## config.mk

```make
export PLATFORM = asap7
export DESIGN_NAME = spi_embed_loader
export DESIGN_NICKNAME = d
export VERILOG_FILES = /design/src/rtl/spi_embed_loader.sv
export SDC_FILE = /design/constraint.sdc
export NUM_CORES = 1
export LEC_CHECK = 0
export BUFFER_PORTS_ARGS = -buffer_cell BUFx2_ASAP7_75t_R
export CAP_MARGIN = 20
export CORE_MARGIN = 1
export CORE_UTILIZATION = 43
export CORNER = BC
export DETAILED_ROUTE_END_ITERATION = 6
export HOLD_SLACK_MARGIN = 6.0
export PLACE_DENSITY = 0.75
export SLEW_MARGIN = 20
export SYNTH_ARGS = -nofsm -noshare
export SYNTH_HDL_FRONTEND = slang
export SYNTH_SLANG_ARGS = --single-unit
```

## constraint.sdc

```tcl
# times in ps, capacitances in fF
create_clock -name i_clk -period 210 [get_ports i_clk]
set_input_delay 21 -clock i_clk [delete_from_list [all_inputs] [get_ports i_clk]]
set_output_delay 21 -clock i_clk [all_outputs]
set_load 1 [all_outputs]
```

## src/rtl/spi_embed_loader.sv

```systemverilog
// spi_embed_loader
//   SPI-slave memory loader for embed mode. An external host shifts
//   write (and optionally read) frames in over spi_clk/spi_mosi while the
//   core is held disabled. Each frame becomes exactly one single-word
//   cycle on the req/ack master port. Completion is reported on spi_miso.
//
//   Frame (LSB first, sampled on spi_clk falling edges):
//     start(0) | addr[ADDR_W] | we | data[DATA_W] (writes only)
//   The host then keeps clocking with mosi=1 while miso=1, and gives one
//   more clock after miso goes 0.
//
//   Optional feature macro: SPI_EMBED_LOADER_READ_EN
//     defined   : we=0 frames run a bus read. miso then gives a 0 ready
//                 marker for one falling edge, followed by the read word
//                 LSB first.
//     undefined : we=0 frames go straight to DONE with no bus cycle.
//
//   Bus handshake: o_mem_req rises and then holds, with o_mem_addr,
//   o_mem_data and o_mem_we stable, until i_mem_ack or i_mem_err is seen
//   while req is high. req drops on the following cycle. ack and err
//   together count as err. ack/err while req is low are ignored.
//
// Ports
//   i_clk, i_rst_n    system clock, async active-low reset
//   i_spi_clk         host clock (idles high, async to i_clk)
//   i_spi_mosi        host data (idles high)
//   o_spi_miso        status / read data to host
//   o_mem_req/we/addr/data, i_mem_data/ack/err   bus master port
//   o_busy            frame in progress
//   o_err             sticky bus error flag
module spi_embed_loader #(
  parameter int ADDR_W = 24,
  parameter int DATA_W = 16
) (
  input  logic              i_clk,
  input  logic              i_rst_n,
  input  logic              i_spi_clk,
  input  logic              i_spi_mosi,
  output logic              o_spi_miso,
  output logic              o_mem_req,
  output logic              o_mem_we,
  output logic [ADDR_W-1:0] o_mem_addr,
  output logic [DATA_W-1:0] o_mem_data,
  input  logic [DATA_W-1:0] i_mem_data,
  input  logic              i_mem_ack,
  input  logic              i_mem_err,
  output logic              o_busy,
  output logic              o_err
);

  localparam int MAXW  = (ADDR_W > DATA_W) ? ADDR_W : DATA_W;
  localparam int CNT_W = $clog2(MAXW);

  typedef enum logic [2:0] {
    S_IDLE,
    S_ADDR,
    S_WE,
    S_DATA,
    S_WREQ,
    S_DONE
`ifdef SPI_EMBED_LOADER_READ_EN
    , S_RREQ,
    S_RDAT
`endif
  } state_t;

  state_t              state_q, state_d;
  logic [CNT_W-1:0]    cnt_q, cnt_d;
  logic [ADDR_W-1:0]   addr_q, addr_d;
  logic [DATA_W-1:0]   data_q, data_d;
  logic                we_q, we_d;
  logic                req_q, req_d;
  logic                err_q, err_d;
  logic                miso_q, miso_d;
  logic [2:0]          sclk_q;
  logic [1:0]          mosi_q;
  logic                fe;
  logic                bit_in;
  logic                bus_done;

`ifdef SPI_EMBED_LOADER_READ_EN
  logic [DATA_W-1:0]   rdata_q, rdata_d;
  logic                marker_q, marker_d;
`else
  logic                unused_rdata;
  assign unused_rdata = ^i_mem_data;
`endif

  // Two-stage synchronisers; sclk_q[2] is the previous synchronised value
  // used for falling-edge detection. Reset to the idle-high level so a
  // reset never produces a phantom edge.
  always_ff @(posedge i_clk or negedge i_rst_n) begin
    if (!i_rst_n) begin
      sclk_q <= 3'b111;
      mosi_q <= 2'b11;
    end else begin
      sclk_q <= {sclk_q[1:0], i_spi_clk};
      mosi_q <= {mosi_q[0], i_spi_mosi};
    end
  end

  assign fe       = sclk_q[2] & ~sclk_q[1];
  assign bit_in   = mosi_q[1];
  assign bus_done = req_q & (i_mem_ack | i_mem_err);

  always_ff @(posedge i_clk or negedge i_rst_n) begin
    if (!i_rst_n) begin
      state_q  <= S_IDLE;
      cnt_q    <= '0;
      addr_q   <= '0;
      data_q   <= '0;
      we_q     <= 1'b0;
      req_q    <= 1'b0;
      err_q    <= 1'b0;
      miso_q   <= 1'b1;
`ifdef SPI_EMBED_LOADER_READ_EN
      rdata_q  <= '0;
      marker_q <= 1'b0;
`endif
    end else begin
      state_q  <= state_d;
      cnt_q    <= cnt_d;
      addr_q   <= addr_d;
      data_q   <= data_d;
      we_q     <= we_d;
      req_q    <= req_d;
      err_q    <= err_d;
      miso_q   <= miso_d;
`ifdef SPI_EMBED_LOADER_READ_EN
      rdata_q  <= rdata_d;
      marker_q <= marker_d;
`endif
    end
  end

  always_comb begin
    state_d = state_q;
    cnt_d   = cnt_q;
    addr_d  = addr_q;
    data_d  = data_q;
    we_d    = we_q;
    req_d   = 1'b0;
    err_d   = err_q;
    miso_d  = 1'b1;
`ifdef SPI_EMBED_LOADER_READ_EN
    rdata_d  = rdata_q;
    marker_d = marker_q;
`endif
    case (state_q)
      S_IDLE: begin
        // mosi=1 edges are host init clocks and are ignored.
        if (fe && !bit_in) begin
          state_d = S_ADDR;
          cnt_d   = '0;
        end
      end
      S_ADDR: begin
        if (fe) begin
          // LSB first: shifting in from the top leaves bit 0 at addr[0].
          addr_d = {bit_in, addr_q[ADDR_W-1:1]};
          if (cnt_q == CNT_W'(ADDR_W - 1)) state_d = S_WE;
          else                             cnt_d   = cnt_q + CNT_W'(1);
        end
      end
      S_WE: begin
        if (fe) begin
          we_d  = bit_in;
          cnt_d = '0;
          if (bit_in) state_d = S_DATA;
`ifdef SPI_EMBED_LOADER_READ_EN
          else        state_d = S_RREQ;
`else
          else        state_d = S_DONE;
`endif
        end
      end
      S_DATA: begin
        if (fe) begin
          data_d = {bit_in, data_q[DATA_W-1:1]};
          if (cnt_q == CNT_W'(DATA_W - 1)) state_d = S_WREQ;
          else                             cnt_d   = cnt_q + CNT_W'(1);
        end
      end
      S_WREQ: begin
        // Host polling clocks are ignored here.
        req_d = ~bus_done;
        if (bus_done) begin
          state_d = S_DONE;
          if (i_mem_err) err_d = 1'b1;
        end
      end
`ifdef SPI_EMBED_LOADER_READ_EN
      S_RREQ: begin
        req_d = ~bus_done;
        if (bus_done) begin
          state_d  = S_RDAT;
          rdata_d  = i_mem_data;
          marker_d = 1'b1;
          cnt_d    = '0;
          if (i_mem_err) err_d = 1'b1;
        end
      end
      S_RDAT: begin
        miso_d = marker_q ? 1'b0 : rdata_q[0];
        if (fe) begin
          if (marker_q) begin
            marker_d = 1'b0;
          end else begin
            rdata_d = rdata_q >> 1;
            if (cnt_q == CNT_W'(DATA_W - 1)) state_d = S_DONE;
            else                             cnt_d   = cnt_q + CNT_W'(1);
          end
        end
      end
`endif
      S_DONE: begin
        miso_d = 1'b0;
        if (fe) state_d = S_IDLE;
      end
      default: state_d = S_IDLE;
    endcase
  end

  assign o_spi_miso = miso_q;
  assign o_mem_req  = req_q;
  assign o_mem_we   = we_q;
  assign o_mem_addr = addr_q;
  assign o_mem_data = data_q;
  assign o_busy     = (state_q != S_IDLE);
  assign o_err      = err_q;

endmodule

```

==> results of run 1 <==
## synth_stat cells, types with 2 or more instances
cell | n | area (um2)
AOI21x1_ASAP7_75t_R | 2 | 0.2333
AO21x1_ASAP7_75t_R | 11 | 0.9623
OR3x1_ASAP7_75t_R | 7 | 0.6124
AND4x1_ASAP7_75t_R | 3 | 0.3062
NOR2x1_ASAP7_75t_R | 4 | 0.3499
BUFx3_ASAP7_75t_R | 2 | 0.1750
OA21x2_ASAP7_75t_R | 47 | 4.797
NAND2x1_ASAP7_75t_R | 44 | 3.849
AND2x2_ASAP7_75t_R | 5 | 0.4374
INVx1_ASAP7_75t_R | 54 | 2.362
AND3x1_ASAP7_75t_R | 4 | 0.3499
DFFASRHQNx1_ASAP7_75t_R | 57 | 21.61
BUFx6f_ASAP7_75t_R | 2 | 0.2916
BUFx2_ASAP7_75t_R | 7 | 0.5103
## critical path: cells and delay by family (launching register included)
| family | cells | cell delay [ps] |
|---|---|---|
| flip-flops | 1 | 55 |
| AND/OR/NAND/NOR | 3 | 60 |
| buffers and inverters | 2 | 42 |
| AO/OA/AOI/OAI | 1 | 17 |
## worst min path at each step
stage               slack [ps]  cells past startpoint        from             endpoint
global placement            22                      1   i_spi_clk  sclk_q[0]$_DFF_PN1_
floorplan                   -5                      0     i_rst_n  mosi_q[0]$_DFF_PN1_
CTS                          9                      4   i_spi_clk  sclk_q[0]$_DFF_PN1_
finish                      11                      4  i_spi_mosi  mosi_q[0]$_DFF_PN1_
detailed placement          22                      1   i_spi_clk  sclk_q[0]$_DFF_PN1_
global route                 8                      4  i_spi_mosi  mosi_q[0]$_DFF_PN1_
## area by class of cell
type,instances,area (um2),share of cell area [%]
clock inverters,1,0.07290,0.1516
multi-input cells,137,13.08,27.20
repair buffers,70,5.395,11.22
tie cells,57,2.493,5.185
inverters,56,2.552,5.306
clock buffers,11,0.9040,1.880
flip-flops and latches,57,21.61,44.94
well taps,68,1.983,4.124
## power breakdown
group | switching [mW] | leakage (nW) | internal [mW] | total [mW]
sequential | 0.142 | 6.68 | 0.650 | 0.792
clock | 0.133 | 0.636 | 0.0864 | 0.219
combinational | 0.384 | 14.3 | 0.496 | 0.880
total | 0.658 | 21.6 | 1.23 | 1.89
## stage by stage
stage / utilization (%) / instances / hold slack (ps) / area, um2 / worst slack [ps]
final: 55.75 / 457 / 10.81 / 48.08 / 9.044
after global routing: 55.75 / 457 / 8.219 / 48.08 / 1.997
after CTS: 55.73 / 457 / 8.669 / 48.07 / 5.725
after detailed placement: 53.58 / 433 / 22.32 / 46.22 / 9.548
after global placement: 53.58 / 433 / 22.16 / 46.22 / 9.222
after floorplan: - / 318 / -4.792 / 40.69 / 3.713
## layer usage
| metal | wire (um) | track usage (%) |
|---|---|---|
| M2 | 246 | 13.53 |
| M3 | 293 | 11.21 |
| M4 | 53 | 2.134 |
| M5 | 29 | 3.327 |
| M6 | 0 | 0 |
| M7 | 0 | 0 |
## logic make-up after synthesis
| group | synth area share (%) |
|---|---|
| AO/OA/AOI/OAI | 17.31 |
| AND/OR/NAND/NOR | 16.89 |
| flip-flops | 56.50 |
| other | 0.1144 |
| buffers and inverters | 9.188 |
## registers in the layout (all words and copies together) (netlist names)
name	cells
state_q	3
o_mem_addr	24
mosi_q	2
o_err	1
o_spi_miso	1
o_mem_req	1
o_mem_data	16
o_mem_we	1
sclk_q	3
cnt_q	5
## what timing repair did
item,CTS,global route
hold buffers,12,0
gates resized for setup,0,1
hold endpoints to repair,28,0
endpoints found under the setup margin,0,13
==> metrics.txt, run 1 <==
Worst-Margin Slew 106.1 ps; Period Utilization, post-route 95.69%; final global-route overflow total 0; TritonCTS clock tree done; Startpoint Class register; largest net degree at the start of global routing 39; GPL Wtd Cong 0.5534; highest attainable clock frequency 4976 MHz; Final setup violation count 0; pins over their slew limit 0; leading cell type in the layout, fill and taps excluded BUFx2_ASAP7_75t_R; kind of critical path register to register; Synth async-reset ratio 100.0%; buffer cell driving the clock tree root BUFx2_ASAP7_75t_R; total via count in the routed design 2598; first-pass iteration count of the detailed router 2; minimum setup slack among reg-to-reg paths 9 ps; Crit. Startpoint state_q[0]$_DFFE_PN0P_; Pwr per Cell Area 39330 mW/mm2; die area 130.6 um2; Tightest Hold Check Type input pin to register; post-synthesis cell count 262; fillers 470; run status finished clean; relative slew slack 66.83%; final routed wire length divided by cell count 1.363 um; fin nets 410; total negative slack 0 ps; number of synthesized register bits 57; CTS buffer count 9; die extent in y 11.43 um; Critical Path, Cell by Cell INVx2 -> NAND2x1 -> OR3x1 -> BUFx6f -> NAND2x1 -> OA21x2; port buffer count 50; Ys Warns 1; ratio of cells with drive above 1 in the final layout 36.76%; startpoint of the worst-slack reg-to-reg timing path state_q[0]$_DFFE_PN0P_; crit path time final 201.0 ps; effective utilization at floorplan 44.34%; total wire length 623 um; most frequent cells in the layout 72 x BUFx2_ASAP7_75t_R, 57 x DFFASRHQNx1_ASAP7_75t_R, 57 x TIEHIx1_ASAP7_75t_R; highest ir drop seen on vdd 8030 uV; residual DRC count 0; DRC violation total after the first TritonRoute iteration 81; std cell rows 34; global-route usage over all layers 6.075%; wire length of the first global-routing pass 1058 um; unrepaired setup endpoints after global routing false; cell occurring most often along the worst timing path NAND2x1_ASAP7_75t_R; DP HPWL 450.3 um; stage delay of the slowest cell on the critical path 55 ps; post-synth design cell area 38.24 um2; post-CTS setup buffers 0; crit end category register; count of inserted antenna diode cells 0; max_cap viols 0; reg-to-reg critical path endpoint o_mem_addr[7]$_DFFE_PN0P_; Crit-path slowest cell DFFASRHQNx1_ASAP7_75t_R; average size of a mapped cell 0.1460 um2; total number of H-tree levels 3; CP Max Fanout 38; final clock skew 3.019 ps; maximum number of buffers from clock root to sink 2; clock latency reported for the late side of the worst-skew pair 43 ps; critical path data arrival time 230 ps; core area 86.26 um2; critical path data required time 239 ps; number of hold violations in the final report 0; most instantiated flip-flop cell in the synthesis netlist DFFASRHQNx1_ASAP7_75t_R; Avg Vias per Cell 5.685; die span in x 11.43 um; count of cell types in the netlist 27; sequential-to-total area share from yosys stat 56.50%; total clock sinks 57; io pins 67; number of global-route vias before repair 2455; number of nets still failing antenna checks after routing 0; total power draw 1.891 mW; synthesis-to-layout area growth 25.73%; capture point of the critical path o_mem_addr[7]$_DFFE_PN0P_; CTS clk-pin slew, worst paths 19 ps; logic depth of the worst register-to-register path 6; Leakage 21.57 nW
Note: power is estimated with default switching activity, not from simulation.
==> run 2, diff against run 1 <==
Settings changed: PLACE_DENSITY 0.75 to not set, PLACE_DENSITY_LB_ADDON set to 0.3.
==> metrics.txt, run 2 (synthesis gave the netlist of run 1 again) <==
minimum setup slack among reg-to-reg paths -7 ps (-16 ps); total wire length 627 um (+0.64%); final routed wire length divided by cell count 1.363 um (about the same); Crit-path slowest cell DFFASRHQNx1_ASAP7_75t_R; Leakage 21.72 nW (+0.69%); hold_sp i_spi_clk; stage delay of the slowest cell on the critical path 54 ps (about the same); GPL Wtd Cong 0.5441 (-1.7%); number of nets still failing antenna checks after routing 0 (unchanged); max_cap viols 0 (unchanged); largest net degree at the start of global routing 48 (+23%); fin nets 411 (+0.24%); highest ir drop seen on vdd 7788 uV (-3.0%); Crit path max-delay family simple AND/OR/NAND/NOR gates; post-CTS setup buffers 0 (unchanged); logic depth of the worst register-to-register path 6 (unchanged); final global-route overflow total 0 (unchanged); effective utilization at floorplan 44.34% (unchanged); global-route usage over all layers 6.128% (+0.053 points); kind of critical path register to register; residual DRC count 0 (unchanged); TritonCTS clock tree done; Final setup violation count 10 (+10); total number of H-tree levels 3 (unchanged); Pwr per Cell Area 39680 mW/mm2 (+0.90%); maximum number of buffers from clock root to sink 2 (unchanged); final clock skew 3.282 ps (+0.2627 ps); total via count in the routed design 2620 (+0.85%); die area 130.6 um2 (unchanged); cell occurring most often along the worst timing path NAND2x1_ASAP7_75t_R; CP Max Fanout 47 (+24%); crit end category register; startpoint of the worst-slack reg-to-reg timing path state_q[0]$_DFFE_PN0P_; std cell rows 34 (unchanged); buffer and inverter count on the worst path 2 (unchanged); crit path time final 216.7 ps (+15.77 ps); DP HPWL 450.4 um (about the same); most frequent cells in the layout 75 x BUFx2_ASAP7_75t_R, 57 x DFFASRHQNx1_ASAP7_75t_R, 57 x TIEHIx1_ASAP7_75t_R; violations in the final reports setup timing; capture point of the critical path o_mem_addr[1]$_DFFE_PN0P_; core area 86.26 um2 (unchanged); total clock sinks 57 (unchanged); clock latency reported for the late side of the worst-skew pair 43 ps (about the same); combined flip-flop and latch cell area 21.61 um2 (unchanged); buffer cell driving the clock tree root BUFx2_ASAP7_75t_R; number of global-route vias before repair 2426 (-1.2%); synthesis-to-layout area growth 26.46%; Tightest Hold Check Type input pin to register; number of flip-flops in the largest register 24 (unchanged); Startpoint Class register; total power draw 1.919 mW (+1.5%); critical path data required time 239 ps (about the same); CTS buffer count 9 (unchanged); Worst-Margin Slew 95.87 ps (-10.27 ps); reg-to-reg critical path endpoint o_mem_addr[1]$_DFFE_PN0P_; Period Utilization, post-route 103.2% (+7.5 points); wire length of the first global-routing pass 1048 um (-0.95%); pre-CTS setup slack 12.83 ps (+3.280 ps); unrepaired setup endpoints after global routing false; die span in x 11.43 um (unchanged); critical path data arrival time 246 ps (+16 ps); Post-Layout Cell Count 460 (+0.66%); CTS clk-pin slew, worst paths 19 ps (about the same); highest attainable clock frequency 4614 MHz (-7.3%); port buffer count 50 (unchanged); relative slew slack 70.04% (+3.2 points); first-pass iteration count of the detailed router 4 (+2); io pins 67 (unchanged); placed instance count 434 (+0.23%); count of inserted antenna diode cells 0 (unchanged); pins over their slew limit 0 (unchanged); die extent in y 11.43 um (unchanged); ratio of cells with drive above 1 in the final layout 36.99% (+0.23 points); number of hold-repair buffers added at the cts stage 12 (unchanged); run status finished with violations; leading cell type in the layout, fill and taps excluded BUFx2_ASAP7_75t_R; number of hold violations in the final report 0 (unchanged); total area of multi-input combinational cells 13.08 um2 (unchanged); post-route setup slack -6.728 ps (-15.77 ps); Crit. Startpoint state_q[0]$_DFFE_PN0P_; CTS resizes 0 (unchanged); Critical Path, Cell by Cell INVx1 -> NAND2x1 -> OR3x1 -> BUFx6f -> NAND2x1 -> OA21x2; fillers 487 (+3.6%); Avg Vias per Cell 5.696 (+0.19%); DRC violation total after the first TritonRoute iteration 64 (-21%); number of stages on the worst setup path 6 (unchanged)
==> run 2: worst register-to-register path, stage by stage, from the launching register on <==
cell	delay (ps)
DFFASRHQNx1_ASAP7_75t_R	54
INVx1_ASAP7_75t_R	16
NAND2x1_ASAP7_75t_R	16
OR3x1_ASAP7_75t_R	30
BUFx6f_ASAP7_75t_R	22
NAND2x1_ASAP7_75t_R	47
OA21x2_ASAP7_75t_R	18
==> run 2: layer usage <==
metal	vias to the layer above	wire length, um	global-route usage, %
M7	-	0	0
M6	0	0	0
M5	0	29	3.420
M4	33	54	2.284
M3	150	294	11.07
M2	1432	248	13.75
M1	1005	-	-
==> run 2: how the worst min path moves through the flow <==
stage,end,slack (ps),depth (start not counted)
CTS,sclk_q[0]$_DFF_PN1_,9,4
floorplan,mosi_q[0]$_DFF_PN1_,-5,0
detailed placement,sclk_q[0]$_DFF_PN1_,22,1
global route,sclk_q[0]$_DFF_PN1_,7,4
finish,sclk_q[0]$_DFF_PN1_,10,4
global placement,sclk_q[0]$_DFF_PN1_,22,1
==> run 2: final cells by class <==
| class | count | share of cell area (%) |
|---|---|---|
| sequential | 57 | 44.68 |
| multi-input combinational | 137 | 27.04 |
| timing repair buffer | 71 | 11.34 |
| inverter | 56 | 5.246 |
| tie | 57 | 5.155 |
| tap | 68 | 4.100 |
| clock buffer | 14 | 2.442 |
==> run 2: report_power, final <==
| part | internal [mW] | total [mW] | switching [mW] |
|---|---|---|---|
| sequential | 0.650 | 0.788 | 0.137 |
| clock | 0.112 | 0.244 | 0.131 |
| combinational | 0.496 | 0.888 | 0.391 |
| total | 1.26 | 1.92 | 0.660 |
==> run 2: metrics by stage <==
stage	utilization, %	TNS, ps	hold slack (ps)	instance area (um2)
floorplan	-	0	-4.792	40.69
global route	56.07	0	7.406	48.36
finish	56.07	-43.14	10.35	48.36
global placement	53.68	0	22.15	46.31
detailed placement	53.68	0	22.34	46.31
CTS	56.07	0	9.338	48.36
==> run 3, diff against run 2 <==
Settings changed: CTS_CLUSTER_DIAMETER set to 10, GPL_TIMING_DRIVEN set to 0.
Clock period 210 ps to 240 ps, I/O delays scaled along.
==> metrics.txt, run 3 (synthesis gave the netlist of run 1 again) <==
CP Max Fanout 10 (-79%); logic depth of the worst register-to-register path 6 (unchanged); maximum number of buffers from clock root to sink 2 (unchanged); Post-Layout Cell Count 458 (-0.43%); count of inserted antenna diode cells 0 (unchanged); Worst-Margin Slew 204.7 ps (+108.9 ps); final clock skew 3.502 ps (+0.2202 ps); TritonCTS clock tree done; final non-filler cell area 48.45 um2 (+0.18%); die extent in y 11.43 um (unchanged); number of global-route vias before repair 2440 (+0.58%); Tightest Hold Check Type input pin to async pin; io pins 67 (unchanged); number of flip-flops in the largest register 24 (unchanged); die area 130.6 um2 (unchanged); wire length of the first global-routing pass 1071 um (+2.2%); stage delay of the slowest cell on the critical path 61 ps (+8 ps); CTS resizes 0 (unchanged); Pwr per Cell Area 35890 mW/mm2 (-9.6%); GPL Wtd Cong 0.5518 (+1.4%); Startpoint Class register; CTS clk-pin slew, worst paths 21 ps (+2 ps); residual DRC count 0 (unchanged); max_cap viols 0 (unchanged); Period Utilization, post-route 92.90% (-10 points); critical path data arrival time 254 ps (+8 ps); fin nets 408 (-0.73%); total wire length 649 um (+3.5%); port buffer count 50 (unchanged); crit path time final 223.0 ps (+6.235 ps); crit end category register; effective utilization at floorplan 44.34% (unchanged); std cell rows 34 (unchanged); final routed wire length divided by cell count 1.417 um (+4.0%); minimum setup slack among reg-to-reg paths 17 ps (+24 ps); DP HPWL 464.3 um (+3.1%); M3 WL 293 um (-0.34%); Final setup violation count 0 (-10); total via count in the routed design 2572 (-1.8%); core area 86.26 um2 (unchanged); CTS buffer count 9 (unchanged); highest ir drop seen on vdd 6888 uV (-12%); Avg Vias per Cell 5.616 (-1.4%); leading cell type in the layout, fill and taps excluded BUFx2_ASAP7_75t_R; post-route setup slack 17.04 ps (+23.77 ps); Crit-path slowest cell DFFASRHQNx1_ASAP7_75t_R; cell area after placement 46.32 um2 (about the same); most frequent cells in the layout 74 x BUFx2_ASAP7_75t_R, 57 x DFFASRHQNx1_ASAP7_75t_R, 57 x TIEHIx1_ASAP7_75t_R; global-route usage over all layers 6.249% (+0.12 points); length of routed wiring on M2 273 um (+10%); pre-CTS setup slack 18.99 ps (+6.165 ps); Critical Path, Cell by Cell INVx1 -> NAND2x1 -> OR3x1 -> BUFx2 -> NAND2x1 -> OA21x2; total area of multi-input combinational cells 13.08 um2 (unchanged); post-CTS setup buffers 0 (unchanged); critical path data required time 271 ps (+32 ps); Crit. Startpoint state_q[0]$_DFFE_PN0P_; run status finished clean; number of nets still failing antenna checks after routing 0 (unchanged); placed instance count 436 (+0.46%); first-pass iteration count of the detailed router 4 (unchanged); DRC violation total after the first TritonRoute iteration 44 (-31%); highest attainable clock frequency 4485 MHz (-2.8%); largest net degree at the start of global routing 58 (+21%); amount of wire on M4 after detailed routing 56 um (+3.7%); total negative slack 0 ps (+43.14 ps); combined flip-flop and latch cell area 21.61 um2 (unchanged); startpoint of the worst-slack reg-to-reg timing path state_q[0]$_DFFE_PN0P_; clock latency reported for the late side of the worst-skew pair 44 ps (about the same); reg-to-reg critical path endpoint o_mem_data[10]$_DFFE_PN0P_; buffer cell driving the clock tree root BUFx2_ASAP7_75t_R; die span in x 11.43 um (unchanged); kind of critical path register to register; ratio of cells with drive above 1 in the final layout 36.67% (-0.32 points); pins over their slew limit 0 (unchanged); cell occurring most often along the worst timing path NAND2x1_ASAP7_75t_R; number of hold violations in the final report 0 (unchanged); fillers 485 (-0.41%); total clock sinks 57 (unchanged); relative slew slack 36.03% (-34 points); fraction of the core area covered by cells at the end of the flow 56.17% (+0.10 points); total number of H-tree levels 3 (unchanged); Leakage 22.00 nW (+1.3%); synthesis-to-layout area growth 26.69%; unrepaired setup endpoints after global routing false; final global-route overflow total 0 (unchanged)
run 3: critical path: cells and delay by family (launching register included):
kind	cells	cell delay (ps)
and+or+nand+nor	3	66
buffers and inverters	2	63
DFF	1	61
AOI/OAI and AO/OA	1	17
run 3: report_power, final:
group / internal, mW / switching (mW) / leakage, nW / total (mW)
logic: 0.433 / 0.346 / 14.1 / 0.779
registers: 0.570 / 0.116 / 6.68 / 0.685
clock network: 0.150 / 0.125 / 1.24 / 0.275
total: 1.15 / 0.587 / 22.0 / 1.74
run 3: layer usage:
| layer | track usage (%) | up-vias | part of all wire (%) |
|---|---|---|---|
| M5 | 3.234 | 0 | 4.0 |
| M2 | 14.20 | 1410 | 42 |
| M6 | 0 | 0 | 0 |
| M4 | 2.585 | 31 | 8.6 |
| M1 | - | 1000 | - |
| M3 | 11.16 | 131 | 45 |
| M7 | 0 | - | 0 |
run 3: area by class of cell:
class                      count  share of cell area (%)
inverter                      56                   5.236
multi-input combinational    137                   26.99
clock inverter                 1                  0.1505
tie                           57                   5.146
sequential                    57                   44.60
timing repair buffer          57                   8.577
clock buffer                  14                   3.190
buffer                        11                   2.016
tap                           68                   4.093
run 3: through the flow:
step | hold WS (ps) | total power, mW
final | 10.68 | 1.739
after global routing | 8.868 | 1.805
after CTS | 10.67 | 1.750
after detailed placement | 25.13 | 1.476
after global placement | 25.13 | 1.468
after floorplan | -1.792 | 1.255
run 3: worst max path at each step:
stage               cells past startpoint  slack [ps]                          to
floorplan                               7          34      state_q[1]$_DFFE_PN0P_
global placement                        6          20   o_mem_data[7]$_DFFE_PN0P_
detailed placement                      6          19   o_mem_data[7]$_DFFE_PN0P_
CTS                                     6          16   o_mem_data[7]$_DFFE_PN0P_
global route                            6           8   o_mem_data[7]$_DFFE_PN0P_
finish                                  6          17  o_mem_data[10]$_DFFE_PN0P_
run 3: repair_timing:
item | 4_1_cts | 5_1_grt
endpoints found under the hold margin | 3 | 0
setup endpoints to repair | 0 | 0
hold buffers | 7 | 0
